`config.mk`:
```
export PLATFORM = ihp-sg13g2
export DESIGN_NAME = mem_access_stage
export DESIGN_NICKNAME = d
export VERILOG_FILES = /design/src/rtl/mem_access_stage.sv
export SDC_FILE = /design/constraint.sdc
export NUM_CORES = 1
export LEC_CHECK = 0
export BUFFER_PORTS_ARGS = -buffer_cell sg13g2_buf_2
export CORE_UTILIZATION = 52
export DETAILED_ROUTE_END_ITERATION = 6
export PLACE_DENSITY = 0.83
export SETUP_SLACK_MARGIN = 0.15
export SLEW_MARGIN = 20
export SYNTH_ARGS = -nofsm -noshare
export SYNTH_HDL_FRONTEND = slang
export SYNTH_SLANG_ARGS = --single-unit
```
`constraint.sdc`:
```
create_clock -name clk -period 4.11 [get_ports clk]
set_input_delay 0.411 -clock clk [delete_from_list [all_inputs] [get_ports clk]]
set_output_delay 0.411 -clock clk [all_outputs]
set_load 0.005 [all_outputs]
```
`src/rtl/mem_access_stage.sv`:
```
// mem_access_stage: memory-access pipeline stage placed after the execute ALU.
//
// Accepts one instruction at a time. Loads and stores go out on a
// req/gnt/rvalid data-memory bus. Load data is aligned and extended. The
// write-back result goes to the next stage over a valid/ready handshake.
// All other opcodes pass the ALU result straight through.
//
// Ports:
//   clk, reset        clock (rising edge), asynchronous active-high reset
//   valid_i/ready_o   upstream handshake; ready_o is high only in IDLE
//   pc_i, opcode_i, funct3_i, rd_i, alu_res_i, rs2_data_i
//                     instruction fields; alu_res_i is the address for ld/st
//   dmem_req_o/we/addr/be/wdata, dmem_gnt_i
//                     request phase; fields are zero when no request is open
//   dmem_rvalid_i, dmem_rdata_i
//                     load response; only honoured while waiting for one
//   valid_o/ready_i   downstream handshake
//   pc_o, rd_o, wb_data_o
//                     registered write-back payload
//   misalign_o        misaligned-access flag
//
// Optional build macro MEM_MISALIGN_TRAP_EN:
//   When defined, a misaligned halfword or word access is not sent to the bus.
//   The stage returns wb_data_o=0 with misalign_o=1 instead.
//   When undefined, misalign_o is tied to 0 and the access is force-aligned.
module mem_access_stage #(
  parameter int DWIDTH = 32,
  parameter int AWIDTH = 32
) (
  input  logic              clk,
  input  logic              reset,
  input  logic              valid_i,
  output logic              ready_o,
  input  logic [AWIDTH-1:0] pc_i,
  input  logic [6:0]        opcode_i,
  input  logic [2:0]        funct3_i,
  input  logic [4:0]        rd_i,
  input  logic [DWIDTH-1:0] alu_res_i,
  input  logic [DWIDTH-1:0] rs2_data_i,
  output logic              dmem_req_o,
  output logic              dmem_we_o,
  output logic [AWIDTH-1:0] dmem_addr_o,
  output logic [3:0]        dmem_be_o,
  output logic [DWIDTH-1:0] dmem_wdata_o,
  input  logic              dmem_gnt_i,
  input  logic              dmem_rvalid_i,
  input  logic [DWIDTH-1:0] dmem_rdata_i,
  output logic              valid_o,
  input  logic              ready_i,
  output logic [AWIDTH-1:0] pc_o,
  output logic [4:0]        rd_o,
  output logic [DWIDTH-1:0] wb_data_o,
  output logic              misalign_o
);

  localparam logic [6:0] OP_LOAD  = 7'b0000011;
  localparam logic [6:0] OP_STORE = 7'b0100011;

  typedef enum logic [1:0] {IDLE, REQ, WAIT, OUT} state_t;

  state_t            state_q, state_d;
  logic [AWIDTH-1:0] pc_q, pc_d;
  logic [4:0]        rd_q, rd_d;
  logic [2:0]        funct3_q, funct3_d;
  logic              is_store_q, is_store_d;
  logic [AWIDTH-1:0] addr_q, addr_d;
  logic [DWIDTH-1:0] rs2_q, rs2_d;
  logic [DWIDTH-1:0] wb_q, wb_d;

  logic              is_load, is_store, load_ok, store_ok;
  logic [1:0]        lane_off;
  logic [3:0]        lane_be;
  logic [DWIDTH-1:0] lane_wdata;
  logic [DWIDTH-1:0] shifted;
  logic [DWIDTH-1:0] load_data;

  // Decode of the incoming instruction. It is only used in the accept cycle.
  assign is_load  = (opcode_i == OP_LOAD);
  assign is_store = (opcode_i == OP_STORE);
  assign load_ok  = is_load  && (funct3_i inside {3'b000, 3'b001, 3'b010, 3'b100, 3'b101});
  assign store_ok = is_store && (funct3_i inside {3'b000, 3'b001, 3'b010});

`ifdef MEM_MISALIGN_TRAP_EN
  logic misalign_q, misalign_d;
  logic in_misalign;
  assign in_misalign = ((funct3_i[1:0] == 2'b01) && alu_res_i[0]) ||
                       ((funct3_i[1:0] == 2'b10) && (alu_res_i[1:0] != 2'b00));
  assign misalign_o  = misalign_q;
`else
  assign misalign_o  = 1'b0;
`endif

  // Byte-lane offset. A misaligned halfword keeps only a[1], and a word
  // always uses lane 0. With the trap enabled, misaligned accesses never
  // reach the bus, so this force-alignment has no effect in that build.
  always_comb begin
    lane_off = addr_q[1:0];
    case (funct3_q[1:0])
      2'b01:   lane_off = {addr_q[1], 1'b0};
      2'b10:   lane_off = 2'b00;
      default: lane_off = addr_q[1:0];
    endcase
  end

  always_comb begin
    lane_be    = 4'b1111;
    lane_wdata = rs2_q;
    case (funct3_q[1:0])
      2'b00: begin
        lane_be    = 4'b0001 << lane_off;
        lane_wdata = {4{rs2_q[7:0]}};
      end
      2'b01: begin
        lane_be    = 4'b0011 << lane_off;
        lane_wdata = {2{rs2_q[15:0]}};
      end
      default: begin
        lane_be    = 4'b1111;
        lane_wdata = rs2_q;
      end
    endcase
  end

  // Load extraction: shift the addressed lane down, then extend the value.
  assign shifted = dmem_rdata_i >> {lane_off, 3'b000};
  always_comb begin
    load_data = shifted;
    case (funct3_q)
      3'b000:  load_data = {{24{shifted[7]}}, shifted[7:0]};
      3'b001:  load_data = {{16{shifted[15]}}, shifted[15:0]};
      3'b100:  load_data = {24'd0, shifted[7:0]};
      3'b101:  load_data = {16'd0, shifted[15:0]};
      default: load_data = shifted;
    endcase
  end

  always_comb begin
    state_d    = state_q;
    pc_d       = pc_q;
    rd_d       = rd_q;
    funct3_d   = funct3_q;
    is_store_d = is_store_q;
    addr_d     = addr_q;
    rs2_d      = rs2_q;
    wb_d       = wb_q;
`ifdef MEM_MISALIGN_TRAP_EN
    misalign_d = misalign_q;
`endif
    case (state_q)
      IDLE: begin
        if (valid_i && ready_o) begin
          pc_d       = pc_i;
          rd_d       = rd_i;
          funct3_d   = funct3_i;
          is_store_d = is_store;
          addr_d     = alu_res_i[AWIDTH-1:0];
          rs2_d      = rs2_data_i;
          if (load_ok || store_ok) begin
`ifdef MEM_MISALIGN_TRAP_EN
            if (in_misalign) begin
              state_d    = OUT;
              wb_d       = '0;
              misalign_d = 1'b1;
            end else begin
              state_d = REQ;
            end
`else
            state_d = REQ;
`endif
          end else begin
            // Reserved load/store encodings complete with zero and no bus cycle.
            state_d = OUT;
            wb_d    = (is_load || is_store) ? '0 : alu_res_i;
          end
        end
      end
      REQ: begin
        if (dmem_gnt_i) begin
          if (is_store_q) begin
            state_d = OUT;
            wb_d    = '0;
          end else begin
            state_d = WAIT;
          end
        end
      end
      WAIT: begin
        if (dmem_rvalid_i) begin
          wb_d    = load_data;
          state_d = OUT;
        end
      end
      OUT: begin
        if (ready_i) begin
          state_d = IDLE;
`ifdef MEM_MISALIGN_TRAP_EN
          misalign_d = 1'b0;
`endif
        end
      end
      default: state_d = IDLE;
    endcase
  end

  always_ff @(posedge clk or posedge reset) begin
    if (reset) begin
      state_q    <= IDLE;
      pc_q       <= '0;
      rd_q       <= '0;
      funct3_q   <= '0;
      is_store_q <= 1'b0;
      addr_q     <= '0;
      rs2_q      <= '0;
      wb_q       <= '0;
    end else begin
      state_q    <= state_d;
      pc_q       <= pc_d;
      rd_q       <= rd_d;
      funct3_q   <= funct3_d;
      is_store_q <= is_store_d;
      addr_q     <= addr_d;
      rs2_q      <= rs2_d;
      wb_q       <= wb_d;
    end
  end

`ifdef MEM_MISALIGN_TRAP_EN
  always_ff @(posedge clk or posedge reset) begin
    if (reset) misalign_q <= 1'b0;
    else       misalign_q <= misalign_d;
  end
`endif

  // Bus fields are zeroed outside REQ. An asynchronous reset therefore drops
  // the request at once, because the state register clears immediately.
  assign ready_o      = (state_q == IDLE) && !reset;
  assign dmem_req_o   = (state_q == REQ);
  assign dmem_we_o    = dmem_req_o && is_store_q;
  assign dmem_addr_o  = dmem_req_o ? {addr_q[AWIDTH-1:2], 2'b00} : '0;
  assign dmem_be_o    = dmem_req_o ? lane_be : 4'b0000;
  assign dmem_wdata_o = dmem_req_o ? lane_wdata : '0;
  assign valid_o      = (state_q == OUT);
  assign pc_o         = pc_q;
  assign rd_o         = rd_q;
  assign wb_data_o    = wb_q;

endmodule

```
`ihp-sg13g2_excerpts/config.mk`:
```
# Excerpt of ihp-sg13g2/config.mk
# A value set with ?= is a default, which the design's own settings replace.
export DONT_USE_CELLS += \
sg13g2_lgcp_1 \
sg13g2_sighold \
sg13g2_slgcp_1 \
sg13g2_dfrbp_2
export CORE_MARGIN ?= 17.5
export PLACE_DENSITY ?= 0.65
export MIN_ROUTING_LAYER    ?= Metal2
export MAX_ROUTING_LAYER    ?= Metal5
```
`ihp-sg13g2_excerpts/tech.lef`:
```
# Excerpt of ihp-sg13g2/lef/sg13g2_tech.lef
LAYER Metal2
  TYPE ROUTING ;
  DIRECTION VERTICAL ;
  PITCH 0.48 ;
  WIDTH 0.20 ;
END Metal2
LAYER Metal3
  TYPE ROUTING ;
  DIRECTION HORIZONTAL ;
  PITCH 0.42 ;
  WIDTH 0.20 ;
END Metal3
LAYER Metal4
  TYPE ROUTING ;
  DIRECTION VERTICAL ;
  PITCH 0.48 ;
  WIDTH 0.20 ;
END Metal4
LAYER Metal5
  TYPE ROUTING ;
  DIRECTION HORIZONTAL ;
  PITCH 0.42 ;
  WIDTH 0.20 ;
END Metal5
# Excerpt of ihp-sg13g2/lef/sg13g2_stdcell.lef
SITE CoreSite
  CLASS CORE ;
  SIZE 0.48 BY 3.78 ;
END CoreSite
```
`ihp-sg13g2_excerpts/setRC.tcl`:
```
# Excerpt of ihp-sg13g2/setRC.tcl
# kohm/um and pF/um, for estimates until the routed wires are extracted.
set_layer_rc -layer Metal2 -resistance 2.53519E-03 -capacitance 1.69121E-04
set_layer_rc -layer Metal3 -resistance 1.54329E-03 -capacitance 1.82832E-04
set_layer_rc -layer Metal4 -resistance 6.31424E-04 -capacitance 1.66454E-04
set_layer_rc -layer Metal5 -resistance 6.84051E-04 -capacitance 8.57431E-05
set_wire_rc -signal -resistance 2.07259E-03 -capacitance 1.73072E-04
set_wire_rc -clock -resistance 2.48603E-03 -capacitance 1.44812E-04
```
`ihp-sg13g2_excerpts/cells.lib`:
```
/* An excerpt, not the whole library; the values are those that the flow read. It holds, for a
   selection of cell families, the type with the most total area after synthesis of run 1. It also
   covers part of the worst setup path after layout of run 1. Some of that path's arcs have their
   delay table, with only the index points near the path's slews and loads. Everything else is left
   out. */
/* ihp-sg13g2/lib/sg13g2_stdcell_typ_1p20V_25C.lib */
library (sg13g2_stdcell_typ_1p20V_25C) {
  delay_model : table_lookup;
  capacitive_load_unit (1,pf);
  leakage_power_unit : "1pW";
  time_unit : "1ns";
  voltage_unit : "1V";
  input_threshold_pct_fall : 50;
  input_threshold_pct_rise : 50;
  nom_temperature : 25;
  nom_voltage : 1.2;
  output_threshold_pct_fall : 50;
  output_threshold_pct_rise : 50;
  slew_lower_threshold_pct_fall : 20;
  slew_lower_threshold_pct_rise : 20;
  slew_upper_threshold_pct_fall : 80;
  slew_upper_threshold_pct_rise : 80;
  operating_conditions (sg13g2_stdcell_typ_1p20V_25C) {
    process : 1;
    temperature : 25;
    voltage : 1.2;
  }
  lu_table_template (TIMING_DELAY_7x7ds1) {
    variable_1 : input_net_transition;
    variable_2 : total_output_net_capacitance;
  }
  cell (sg13g2_a21oi_1) {
    area : 9.072;
    cell_leakage_power : 114.477;
    pin (Y) {
      direction : "output";
      function : "!((A1*A2)+B1)";
    }
    pin (A1) {
      direction : "input";
      capacitance : 0.00301392;
    }
    pin (A2) {
      direction : "input";
      capacitance : 0.00304949;
    }
    pin (B1) {
      direction : "input";
      capacitance : 0.00287829;
    }
  }
  cell (sg13g2_buf_1) {
    area : 7.2576;
    pin (X) {
      direction : "output";
      function : "A";
      timing () {
        related_pin : "A";
        timing_sense : positive_unate;
        timing_type : combinational;
        cell_rise (TIMING_DELAY_7x7ds1) {
          index_1 ("0.174, 0.3294");
          index_2 ("0.039, 0.0648, 0.108");
          values ( \
            "0.214343, 0.286279, 0.406452", \
            "0.246186, 0.317797, 0.437829" \
          );
        }
      }
    }
    pin (A) {
      direction : "input";
      capacitance : 0.00226339;
    }
  }
  cell (sg13g2_dfrbpq_1) {
    area : 48.9888;
    cell_leakage_power : 510.516;
    pin (Q) {
      direction : "output";
      function : "IQ";
      timing () {
        related_pin : "CLK";
        timing_sense : non_unate;
        timing_type : rising_edge;
        cell_rise (TIMING_DELAY_7x7ds1) {
          index_1 ("0.0186, 0.0966, 0.174");
          index_2 ("0.0234, 0.039, 0.0648");
          values ( \
            "0.221556, 0.264872, 0.336742", \
            "0.259702, 0.303134, 0.374646", \
            "0.28525, 0.328671, 0.400172" \
          );
        }
      }
    }
    pin (CLK) {
      direction : "input";
      capacitance : 0.00276968;
    }
    pin (D) {
      direction : "input";
      capacitance : 0.00141962;
    }
    pin (RESET_B) {
      direction : "input";
      capacitance : 0.00508666;
    }
    ff (IQ,IQN) {
      clear : "RESET_B'";
      clocked_on : "CLK";
      next_state : "D";
    }
  }
  cell (sg13g2_inv_1) {
    area : 5.4432;
    pin (Y) {
      direction : "output";
      function : "!(A)";
      timing () {
        related_pin : "A";
        timing_sense : negative_unate;
        timing_type : combinational;
        cell_fall (TIMING_DELAY_7x7ds1) {
          index_1 ("0.0186, 0.0966, 0.174");
          index_2 ("0.001, 0.0234");
          values ( \
            "0.0198838, 0.0721482", \
            "0.0396842, 0.11785", \
            "0.0504068, 0.151895" \
          );
        }
      }
    }
    pin (A) {
      direction : "input";
      capacitance : 0.00286745;
    }
  }
  cell (sg13g2_mux2_1) {
    area : 18.144;
    cell_leakage_power : 246.339;
    pin (X) {
      direction : "output";
      function : "(!S*A0)+(S*A1)";
    }
    pin (A0) {
      direction : "input";
      capacitance : 0.00278055;
    }
    pin (A1) {
      direction : "input";
      capacitance : 0.00288461;
    }
    pin (S) {
      direction : "input";
      capacitance : 0.00505031;
    }
  }
  cell (sg13g2_nand2b_1) {
    area : 9.072;
    pin (Y) {
      direction : "output";
      function : "!(!A_N*B)";
      timing () {
        related_pin : "A_N";
        timing_sense : positive_unate;
        timing_type : combinational;
        cell_rise (TIMING_DELAY_7x7ds1) {
          index_1 ("0.0186, 0.0966");
          index_2 ("0.001, 0.0234, 0.039");
          values ( \
            "0.0520899, 0.117563, 0.161084", \
            "0.0854411, 0.151485, 0.195193" \
          );
        }
      }
    }
    pin (A_N) {
      direction : "input";
      capacitance : 0.00224218;
    }
    pin (B) {
      direction : "input";
      capacitance : 0.00302537;
    }
  }
  cell (sg13g2_o21ai_1) {
    area : 9.072;
    pin (Y) {
      direction : "output";
      function : "!((A1+A2)*B1)";
      timing () {
        related_pin : "A2";
        timing_sense : negative_unate;
        timing_type : combinational;
        cell_rise (TIMING_DELAY_7x7ds1) {
          index_1 ("0.0186, 0.0966, 0.174");
          index_2 ("0.001, 0.0234");
          values ( \
            "0.0584838, 0.216364", \
            "0.0878974, 0.251992", \
            "0.108542, 0.286795" \
          );
        }
      }
    }
    pin (A1) {
      direction : "input";
      capacitance : 0.00337155;
    }
    pin (A2) {
      direction : "input";
      capacitance : 0.0033406;
    }
    pin (B1) {
      direction : "input";
      capacitance : 0.00320963;
    }
  }
}
```
== Yosys cells after proc, flatten, opt, wreduce, memory -nomap -nowiden ==
Index checks and enable logic that the tools add are counted.
Widths: inputs -> output; s select.

* Logic and storage cells: 70
* Bits of input ports: 149
* Output and inout bits: 142
* Register bits: 139

* Equality and inequality tests: 20
* Reductions and logical operators: 18
* Shift operators: 3
* Multiplexer cells: 21

{| class="wikitable"
|+ Operators by type and width
! cell !! number
|-
| $mux 32 || 8
|-
| $pmux 32 s4 || 1
|-
| $pmux 32 s3 || 1
|-
| $pmux 32 s2 || 1
|-
| $shr 32x5->32 || 1
|-
| $eq 3x3->1 const B || 4
|-
| $mux 2 || 5
|-
| $pmux 2 s4 || 1
|-
| $pmux 4 s2 || 1
|-
| $eq 7x2->1 const B || 1
|-
| $eq 7x6->1 const B || 1
|-
| $eq 2x2->1 const B || 3
|-
| $eq 3x1->1 const B || 2
|-
| $logic_not 3->1 || 2
|-
| $ne 2x1->1 const B || 3
|-
| $ne 2x2->1 const B || 3
|-
| $reduce_and 6->1 || 1
|-
| $reduce_bool 3->1 || 2
|-
| $logic_and 1x1->1 || 5
|-
| $reduce_bool 5->1 || 1
|-
| $eq 2x1->1 const B || 2
|-
| $logic_not 2->1 || 2
|-
| $mux 4 || 1
|-
| $pmux 2 s2 || 1
|-
| other kinds (8) || 9
|}

== Longest topological paths before layout ==
Gate-level depths: netlist of run 1.

* Depth in word-level cells: 7
* Gate-level depth with buffers: 11
* Mapped depth without buffers: 7

== Worst setup path before layout of run 1 ==
Ideal clock, no wire load.

* Kind: in2reg
* Start point: input port opcode_i[6]
* End point: register wb_q[25], in the netlist wb_data_o[25]
* Required time: 3.971 ns
* Stages: 8
* Buffers on the path: 2
* Path slack: 2.683 ns
* Arrival time: 1.288 ns
* Setup time: 0.139 ns
* Cells stage by stage: nor4_2 nand4_1 or3_1 nand2_1 buf_2 buf_2 a221oi_1 a221oi_1

* Longest elaborated chain between the ends: 6
* Elaborated cells between the ends (all ways): 12
* Classes of those cells: 3 x eq/ne; 4 x mux; 5 x reduce/logical

{| class="wikitable"
|+ Ends and longest elaborated chain
! what !! RTL line !! source
|-
| from (decl) || 35 || <nowiki>input logic [6:0] opcode_i,</nowiki>
|-
| $eq 7x2->1 / $eq 7x6->1 (equally long branches) || 78, 79 ||
|-
| $logic_or 1x1->1 || 173 || <nowiki>wb_d = (is_load || is_store) ? '0 : alu_res_i;</nowiki>
|-
| $mux 32 || 173 ||
|-
| $mux 32 || 158 || <nowiki>if (load_ok || store_ok) begin</nowiki>
|-
| $mux 32 || 151 || <nowiki>if (valid_i && ready_o) begin</nowiki>
|-
| $pmux 32 s3 || 149 || <nowiki>case (state_q)</nowiki>
|-
| to (signal assigned) || 223 || <nowiki>wb_q <= wb_d;</nowiki>
|-
| to (decl) || 68 || <nowiki>logic [DWIDTH-1:0] wb_q, wb_d;</nowiki>
|}

Parallel ways exist; a longest one is shown, timed or not. The select of a mux whose other input is x is not followed.
A chain may end at the register's enable or synchronous reset.

== Worst setup path after layout of run 1 ==
* Start point: register funct3_q[0]
* End point: output port dmem_be_o[1]

* Longest elaborated chain between the ends: 5
* Elaborated cells between the ends (all ways): 8
* Classes of those cells: 2 x eq/ne; 2 x shift; 3 x mux; 1 x reduce/logical

{| class="wikitable"
|+ Ends and longest elaborated chain
! what !! RTL line !! source
|-
| from (decl) || 64 || <nowiki>logic [2:0] funct3_q, funct3_d;</nowiki>
|-
| from (signal assigned) || 219 || <nowiki>funct3_q <= funct3_d;</nowiki>
|-
| $eq 2x2->1 / $eq 2x1->1 (equally long branches) || 98, 108 ||
|-
| $pmux 2 s2 || 98 || <nowiki>case (funct3_q[1:0])</nowiki>
|-
| $shl 2x2->4 / $shl 1x2->4 (equally long branches) || 114, 110 ||
|-
| $pmux 4 s2 * || 108 || <nowiki>case (funct3_q[1:0])</nowiki>
|-
| $mux 4 * || 240 || <nowiki>assign dmem_be_o = dmem_req_o ? lane_be : 4'b0000;</nowiki>
|-
| to (decl) || 43 || <nowiki>output logic [3:0] dmem_be_o,</nowiki>
|}

Mark *: on every way between the ends. The rest lies on a longest branch, timed or not.

== The excerpt's cells in the synthesized netlist of run 1 ==
{| class="wikitable"
|+ Instances and area
! cell type !! number !! total area (um^2)
|-
| dfrbpq_1 || 139 || 6809.4
|-
| mux2_1 || 113 || 2050.3
|-
| a21oi_1 || 91 || 825.6
|-
| buf_1 || 42 || 304.8
|-
| o21ai_1 || 23 || 208.7
|-
| inv_1 || 28 || 152.4
|-
| nand2b_1 || 8 || 72.6
|-
| other types (26) || 290 || 3067.8
|-
| all cells || 734 || 13491.5
|}

== Slew, load and delay along the final worst setup path of run 1 ==
With extracted wires. A load is pins plus wire; the timer also models wire resistance, so a delay can differ from the table's value at that load.

* Kind: reg2out
* Clock arrival at the launching flip-flop: 0.3644 ns

{| class="wikitable"
|+ Arc by arc
! cell type !! timing arc !! edges !! wire delay to the input (ns) !! slew at the input (ns) !! fanout !! output load (pF) !! arc delay (ns)
|-
| dfrbpq_1 || CLK -> Q || rise -> rise || 0.0000 || 0.0227 || 7 || 0.0448 || 0.2825
|-
| buf_1 || A -> X || rise -> rise || 0.0009 || 0.1863 || 7 || 0.0415 || 0.2235
|-
| buf_1 || A -> X || rise -> rise || 0.0005 || 0.1745 || 8 || 0.0394 || 0.2150
|-
| xor2_1 || A -> X || rise -> rise || 0.0012 || 0.1665 || 2 || 0.0062 || 0.1616
|-
| nand2b_1 || A_N -> Y || rise -> rise || 0.0000 || 0.0873 || 5 || 0.0388 || 0.1903
|-
| a21oi_1 || A2 -> Y || rise -> fall || 0.0002 || 0.1710 || 1 || 0.0048 || 0.1101
|-
| o21ai_1 || A2 -> Y || fall -> rise || 0.0000 || 0.0653 || 1 || 0.0031 || 0.0914
|-
| inv_1 || A -> Y || rise -> fall || 0.0000 || 0.0741 || 1 || 0.0036 || 0.0421
|-
| buf_2 || A -> X || fall -> fall || 0.0000 || 0.0274 || 1 || 0.0153 || 0.0843
|}

* Arrival time: 1.7684 ns
* Required time: 3.6990 ns
* Path slack: 1.9306 ns

==> reports/metrics.csv, run 1 <==
metric,value,unit
ir_drop,5.56,mV
ys_seq_area_share,50.5,%
maxCapViolCount,0,
nets,1251,
hold_viol,0,
track_usage,11.8,%
grt_max_degree,17,
placed_area,16200,sq um
row_count,42,
wl_metal4,1.69,mm
max_stage_delay,280,ps
slew_viol_final,0,
rr_startpoint,funct3_q[0],
area_growth,31.5,%
violations,fanout limit,
clockBufferDepth,3,
synth_cells,734,
hp-start,alu_res_i[4],
layout_commonest_cell,buf_2,
num_io_pins,291,
num_vias,6816,
critPathMostFrequentCell,buf_1,
critPathLaunchType,flip-flop,
cts_tree,done,
setup_viol,0,
status,"finished, violations left",
start_util,52.9,%
port_buffers,287,
routed_wl,34.8,mm
cts_buffers,49,
max_freq,459,MHz
worstPathMaxFanout,8,
ys_ff_latch,139,
synth_area,13500,sq um
dieArea,38400,sq um
cts_root_buf,buf_8,
grt_overflow_total,0,
postCtsSetupBuffers,0,
yosys.cell_types.count,33,
cts.clk_slew.worst_paths,30,ps
finClkSkew,16.5,ps
dr.max_layer_used,Metal5,
slowest_stage,dfrbpq_1,
criticalPathCategory,reg2out,
cellLeakagePower,637,nW
place_congestion,0.590,
arrival,1770,ps
cts_max_level,5,
slew_headroom,83.1,%
wl_metal3,15.8,mm
taps,0,
layout_common_cells,"287 x buf_2, 139 x dfrbpq_1, 113 x mux2_1, 92 x buf_1, 91 x a21oi_1",
crit_path_end_kind,primary output,
rsz0062_at_grt,no,
clock_sinks,139,
drive_above_1_share,30.7,%
core_area,25500,sq um
diodes,0,
worstPathRequired,3700,ps
drc,0,
ys_warn_count,1,
fin_tns_setup,0,ps
fillerInstances,1159,
ctsHoldBuffers,0,
dr.pass1.iters,5,
hold_path_class,in2reg,
die_y,196,um
crit_start,funct3_q[0],
powerDensity,379,nW/um^2
design_area,17700,sq um
place_hpwl,28.1,mm
syn_area_per_cell,18.4,sq um
drt_iter0_markers,444,
timing.hold.ws,215,ps
path_cells,"buf_1, buf_1, xor2_1, nand2b_1, a21oi_1, o21ai_1, inv_1, buf_2",
antenna_found_initial,0,
grt_pass1_vias,6985,
period_share,53.0,%
grt_pass1_wl,51.5,mm
clk_latency,380,ps
min_period,2180,ps
drv_fanout,1,
vias_per_cell,6.14,
wl_metal2,17.3,mm
worst_pin_slew,423,ps
avgRoutedWirePerCell,31.4,um
antenna_left,0,
post_cts_resized,0,
fp.dieW,196,um
-- flip-flops by register name (all words and copies together), names as in the netlist --
name,flops
rs2_q,32
wb_data_o,32
state_q,2
pc_o,32
addr_q,32
is_store_q,1
funct3_q,3
rd_o,5
-- critical path, delay by kind of cell, from the launching register on --
| family | cells | cell delay [ps] |
|---|---|---|
| xor gates and xnor gates | 1 | 160 |
| and+or+nand+nor | 1 | 190 |
| buffers and inverters | 4 | 550 |
| AOI/OAI and AO/OA | 2 | 200 |
| DFF | 1 | 280 |
-- final timing paths --
kind / depth (start not counted) / to / slack, ps
max: 8 / dmem_be_o[1] / 1930
min: 3 / wb_data_o[4] / 220
max reg2reg: 9 / wb_data_o[10] / 2090
min reg2reg: 2 / wb_data_o[16] / 290
max in group asynchronous: 6 / addr_q[22] / 2760
min in group asynchronous: 2 / rd_o[0] / 410
-- metal layers --
metal / global-route usage, % / vias to the layer above
Metal2: 29.1 / 3104
Metal5: 0 / -
Metal1: - / 3456
Metal4: 0.346 / 6
Metal3: 19.0 / 250
-- Yosys cell counts, drive strengths merged --
master / instances / area [sq um]
a21o: 10 / 127
a21oi: 91 / 826
a221oi: 24 / 348
a22oi: 9 / 97.6
and2: 43 / 392
and3: 3 / 38.1
buf: 64 / 599
dfrbpq: 139 / 6810
inv: 29 / 160
mux2: 113 / 2050
mux4: 7 / 267
nand2: 83 / 602
nand2b: 8 / 72.6
nand3: 11 / 99.8
nand4: 3 / 32.7
nor2: 15 / 109
nor2b: 3 / 27.2
nor3: 21 / 198
nor4: 17 / 207
o21ai: 23 / 209
or2: 2 / 18.1
or3: 12 / 152
or4: 1 / 14.5
tielo: 1 / 7.26
xor2: 2 / 29.0
-- layout make-up --
type,instances,area (sq um),share of cell area (%)
clock buffer,49,1500,8.48
clock inverter,11,59.9,0.337
inverter,29,160,0.900
multi-input combinational,501,5920,33.3
sequential,139,6810,38.4
tie,3,21.8,0.123
timing repair buffer,379,3270,18.4
-- power breakdown --
part | internal, mW | switching [mW] | total (mW)
clock | 1.16 | 0.490 | 1.65
sequential | 2.74 | 0.270 | 3.01
combinational | 1.03 | 1.04 | 2.07
-- stage by stage --
| step | setup slack [ps] | utilization [%] | std cells | power, mW |
|---|---|---|---|---|
| after CTS | 1920 | 69.5 | 1111 | 6.74 |
| after detailed placement | 1950 | 63.4 | 1051 | 5.08 |
| after global routing | 1790 | 69.5 | 1111 | 7.06 |
| after floorplan | 1120 | - | 736 | 4.31 |
| final | 1930 | 69.5 | 1111 | 6.73 |
| after global placement | 2080 | 63.4 | 1051 | 5.02 |
-- cells by family after synthesis --
kind of cell | after synthesis | share of synthesized area [%]
compound gates | 157 | 11.9
xor+xnor | 2 | 0.215
buf+inv | 93 | 5.62
flops | 139 | 50.5
mux | 120 | 17.2
other cells | 1 | 0.0538
simple gates | 222 | 14.6
Power figures use the tool's default switching activity.
==> run 2, diff against run 1 <==
==> constraint.sdc (replaced) <==
create_clock -name clk -period 2.2 [get_ports clk]
set_input_delay 0.22 -clock clk [delete_from_list [all_inputs] [get_ports clk]]
set_output_delay 0.22 -clock clk [all_outputs]
set_load 0.005 [all_outputs]
==> run 2 against run 1 <==
  * The run still ends with fanout limit unresolved
  * Wire length increased by 2.3%
  * Register-to-register slack worse by 1700 ps
  * Largest cell class unchanged
  * Critical path type unchanged
  * Sequential cell count is the same
==> reports/metrics.csv, run 2 (same netlist as run 1, synthesis figures left out) <==
metric,value,unit
hold_viol,0,
p_sw_share,27.0,%
timing.hold.ws,34.0,ps
hold_path_class,in2reg,
p_comb_share,31.1,%
start_util,52.9,%
drt_iter0_markers,469,
r2r_cells,9,
drc,0,
drv_fanout,1,
grt_pass1_wl,52.7,mm
grt_max_degree,17,
slowest_stage,dfrbpq_1,
worstPathMaxFanout,8,
final_core_util,69.9,%
port_buffers,287,
cts_buffers,49,
nets,1262,
grt_overflow_total,0,
wl_metal3,16.2,mm
avgRoutedWirePerCell,31.7,um
arrival,1640,ps
cts.clk_slew.worst_paths,20,ps
violations,fanout limit,
worst_pin_slew,488,ps
vias_per_cell,6.17,
finClkSkew,7.01,ps
slew_headroom,80.5,%
fin_cells,1122,
postCtsSetupBuffers,0,
cts_tree,done,
clk_latency,370,ps
maxCapViolCount,0,
cellLeakagePower,631,nW
powerDensity,708,nW/um^2
place_congestion,0.594,
slew_viol_final,0,
clock_sinks,139,
path_cells,"nand2b_1, buf_1, buf_1, buf_1, buf_1, a21oi_1, buf_2",
clockBufferDepth,3,
cts_max_level,5,
status,"finished, violations left",
die_y,196,um
dr.pass1.iters,5,
critPathMostFrequentCell,buf_1,
layout_commonest_cell,buf_2,
wl_metal2,17.9,mm
setup_viol,0,
switchingPower,3.41,mW
num_vias,6927,
drive_above_1_share,31.6,%
placed_cells,1062,
place_hpwl,28.5,mm
taps,0,
seqPwrFrac,44.5,%
design_area,17900,sq um
area_growth,32.3,%
rr_startpoint,state_q[0],
p_clk_share,24.5,%
diodes,0,
whs_path_depth,3,
track_usage,12.1,%
grt_pass1_vias,7083,
p_int,9.24,mW
placed_area,16300,sq um
hp-start,alu_res_i[4],
min_period,1860,ps
num_io_pins,291,
power.total,12.6,mW
crit_path_end_kind,primary output,
max_freq,536,MHz
ir_drop,9.79,mV
worstPathRequired,1980,ps
core_area,25500,sq um
preCtsSetupSlack,444,ps
row_count,42,
fp.dieW,196,um
cts_root_buf,buf_8,
post_cts_resized,0,
antenna_found_initial,0,
period_share,84.7,%
fin_tns_setup,0,ps
r2r_slack,420,ps
routed_wl,35.6,mm
max_stage_delay,240,ps
critPathLaunchType,flip-flop,
timing.rr.end,wb_data_o[19],
dieArea,38400,sq um
layout_common_cells,"298 x buf_2, 139 x dfrbpq_1, 113 x mux2_1, 91 x a21oi_1, 91 x buf_1",
setup_slack,336,ps
rsz0062_at_grt,no,
criticalPathCategory,reg2out,
hold_end,wb_data_o[4],
wl_metal4,1.54,mm
ctsHoldBuffers,0,
antenna_left,0,
==> run 2: cell count changes in the layout (fill, tap and decap cells not counted), sizes merged <==
| cell | before | now |
|---|---|---|
| buf | 428 | 439 |
==> run 2: worst max-delay path by stage <==
stage | start | endpoint | slack, ps | cells after the start
global placement | opcode_i[6] | wb_data_o[11] | 580 | 9
detailed placement | state_q[0] | wb_data_o[20] | 440 | 9
floorplan | reset | addr_q[0] | 560 | 1
CTS | state_q[0] | dmem_wdata_o[8] | 340 | 7
finish | state_q[0] | dmem_wdata_o[8] | 340 | 7
global route | state_q[0] | dmem_wdata_o[8] | 210 | 7
==> run 2: per-layer routing <==
layer   up-vias  part of all wire [%]  track usage (%)
Metal1     3481                     -                -
Metal3      249                    45             19.2
Metal5        -                     0                0
Metal2     3197                    50             29.8
Metal4        0                   4.3            0.438
==> run 2: worst max-delay path: cells and delay by family, from the launching register on <==
kind	cells	cell delay [ps]
simple gates	1	190
compound gates	1	110
buf+inv	5	740
flops	1	240
==> run 2: power by group through the flow <==
stage	Clock [mW]	Sequential (mW)	Combinational (mW)
after floorplan	0	5.48	2.56
after global placement	0	5.61	3.79
after detailed placement	0	5.63	3.90
after CTS	3.11	5.63	3.92
after global routing	3.24	5.73	4.28
final	3.09	5.62	3.93
==> run 2: area by class of cell <==
class | count | area [sq um]
clock buffer | 49 | 1500
clock inverter | 11 | 59.9
fill | 1161 | 7680
inverter | 29 | 161
multi-input combinational | 501 | 5920
sequential | 139 | 6810
tie | 3 | 21.8
timing repair buffer | 390 | 3380
==> run 3, diff against run 2 <==
--- a/config.mk
+++ b/config.mk
@@ -5,10 +5,11 @@
 export SDC_FILE = /design/constraint.sdc
 export NUM_CORES = 1
 export LEC_CHECK = 0
+export ABC_AREA = 1
 export BUFFER_PORTS_ARGS = -buffer_cell sg13g2_buf_2
-export CORE_UTILIZATION = 52
+export CORE_UTILIZATION = 46
 export DETAILED_ROUTE_END_ITERATION = 6
-export PLACE_DENSITY = 0.83
+export PLACE_DENSITY = 0.78
 export SETUP_SLACK_MARGIN = 0.15
 export SLEW_MARGIN = 20
 export SYNTH_ARGS = -nofsm -noshare
==> constraint.sdc (replaced) <==
create_clock -name clk -period 1.5 [get_ports clk]
set_input_delay 0.15 -clock clk [delete_from_list [all_inputs] [get_ports clk]]
set_output_delay 0.15 -clock clk [all_outputs]
set_load 0.005 [all_outputs]
==> run 3 against run 2 <==
  * Largest cell class unchanged
  * Critical path depth grew 4
  * Highest routed layer is now Metal5
  * The flow still finishes with violations (fanout limit)
  * Via count grew 13%
  * Synthesized cell count grew 15%
  * Sequential share of layout area shrank 4.4 points
  * Critical endpoint is now wb_data_o[21]
  * Clock-buffer cell count is the same
  * Design area grew 13%
==> reports/metrics.csv, run 3 <==
metric,value,unit
slew_viol_final,0,
clock_sinks,139,
yosysTopAreaCell,dfrbpq_1,
place_hpwl,27.8,mm
track_usage,12.1,%
synth_compound_area_share,12.4,%
p_comb_share,36.7,%
synth_common_cells,"139 x dfrbpq_1, 136 x nor2_1, 91 x nand2_1",
worst-path-buf-inv,4,
slew_headroom,89.2,%
switchingPower,5.92,mW
routed_wl,39.6,mm
antenna_found_initial,0,
p_clk_share,22.4,%
area_growth,51.1,%
grt_max_degree,17,
period_share,91.9,%
placed_cells,1187,
worstPathMaxFanout,8,
crit_path_end_kind,flip-flop,
cts_root_buf,buf_8,
ys_seq_area_share,50.9,%
criticalPathCategory,reg2reg,
core_area,28300,sq um
synth_comb_area_leader,simple AND/OR/NAND/NOR gates,
fp.dieW,206,um
slowest_stage,dfrbpq_2,
grt_overflow_total,0,
dr.pass1.iters,4,
arrival,1620,ps
min_period,1380,ps
maxCapViolCount,0,
yosys.cell_types.count,28,
dieArea,42300,sq um
antenna_left,0,
nets,1520,
drt_iter0_markers,397,
port_buffers,287,
ys_warn_count,1,
max_freq,725,MHz
vias_per_cell,5.66,
cts_tree,done,
rsz0062_at_grt,yes,
cts_buffers,49,
row_count,44,
fin_cells,1380,
synth-xor-area-share,0,%
layout_commonest_cell,buf_2,
place_congestion,0.582,
ir_drop,31.8,mV
cts.clk_slew.worst_paths,20,ps
synthSimpleGateAreaFrac,20.3,%
avgRoutedWirePerCell,28.7,um
synth_top_area_share,50.9,%
synth_most_common_cell,dfrbpq_1,
drc,0,
p_sw_share,29.2,%
finClkSkew,11.2,ps
die_y,206,um
hold_viol,0,
setup_viol,0,
max_stage_delay,260,ps
seqPwrFrac,40.9,%
layout_common_cells,"316 x buf_2, 135 x dfrbpq_1, 128 x nor2_1, 105 x dlygate4sd3_1, 91 x buf_1",
diodes,0,
critical-path-top-delay-family,simple AND/OR/NAND/NOR gates,
drive_above_1_share,33.6,%
grt_pass1_wl,57.7,mm
grt_pass1_vias,7983,
ys.flop_type,dfrbpq_1,
hold_path_class,in2reg,
worst_pin_slew,270,ps
syn_area_per_cell,15.9,sq um
taps,0,
status,"finished, violations left",
path_cells,"inv_8, a21oi_2, nand2_2, buf_1, buf_8, buf_1, o21ai_1, nand2b_1, nand3_1, nand2_2, a21oi_2",
num_vias,7807,
fillerInstances,1211,
p_int,14.3,mW
cellLeakagePower,710,nW
synth_cells,842,
clockBufferDepth,3,
synth_area,13400,sq um
start_util,47.4,%
clk_latency,370,ps
synth.area.top_cells,"dfrbpq_1 51%, mux2_1 8.3%, nor2_1 7.4%",
violations,fanout limit,
powerDensity,1000,nW/um^2
num_io_pins,291,
cts_max_level,5,
drv_fanout,1,
ys_ff_latch,139,
final_core_util,71.6,%
synth_mux_area_share,8.27,%
worstPathRequired,1750,ps
critPathLaunchType,flip-flop,
run 3: cell types whose count changed after synthesis, moves of 31 or more:
cell | previous run | this run
o21ai_1 | 23 | 58
nand3_1 | 11 | 42
mux2_1 | 113 | 61
inv_1 | 28 | 72
nor2_1 | 15 | 136
and2_1 | 42 | 0
run 3: per-stage QoR:
stage                     TNS (ps)  hold slack [ps]  power (mW)  cell area (sq um)  worst slack [ps]
after floorplan                  0              253        12.1              13400               302
after global placement           0              276        14.3              16200              59.9
after detailed placement      -414              280        14.5              16200             -49.7
after CTS                        0             87.8        19.5              19800               138
after global routing             0             93.1        21.3              20200              50.0
final                            0              110        20.3              20200               121
run 3: power groups by stage:
stage | combinational [mW] | sequential (mW) | clock (mW)
2_1_floorplan | 3.99 | 8.07 | 0
3_3_place_gp | 6.13 | 8.19 | 0
3_5_place_dp | 6.28 | 8.21 | 0
4_1_cts | 6.78 | 8.21 | 4.54
5_1_grt | 8.14 | 8.39 | 4.75
6_report | 7.44 | 8.28 | 4.54
run 3: layout make-up:
cell class	instances	area (sq um)	share of cell area, %
clock buffers	49	1500	7.44
clock inverters	11	59.9	0.296
inverters	76	457	2.26
multi-input cells	567	5610	27.7
flip-flops and latches	139	6820	33.7
tie cells	3	21.8	0.108
repair buffers	535	5760	28.5
run 3: timing repair:
item	CTS	global route
setup buffers	12	16
pin swaps	6	18
cloned	0	0
endpoints found under the hold margin	105	0
resized for setup	40	65
endpoints found under the setup margin	114	137
hold buffers	105	0
run 3: worst paths after layout:
| path | start | endpoint | slack (ps) | cells past startpoint |
|---|---|---|---|---|
| max in group asynchronous | reset | rs2_q[30] | 970 | 4 |
| min in group asynchronous | reset | wb_data_o[21] | 180 | 3 |
| max reg2reg | funct3_q[1] | wb_data_o[21] | 120 | 11 |
| min | dmem_rdata_i[13] | wb_data_o[5] | 110 | 5 |
| max | funct3_q[1] | wb_data_o[21] | 120 | 11 |
| min reg2reg | addr_q[24] | addr_q[24] | 290 | 2 |
run 3: metal layers:
metal   up-vias  wire length [um]  global-route usage, %
Metal1     3923                 -                      -
Metal2     3611             20200                   29.7
Metal4        2              1930                  0.726
Metal3      271             17500                   19.1
Metal5        -                 1                      0
run 3: kinds of logic after synthesis:
family / after synthesis
other: 1
AND/OR/NAND/NOR: 340
multiplexers: 61
buffers and inverters: 135
flip-flops: 139
AO/OA/AOI/OAI: 166
run 3: tightest hold or removal path: stages:
cell and delay [ps]:
buf_2 60, inv_1 30, o21ai_1 60, a22oi_1 70, a21oi_1 60
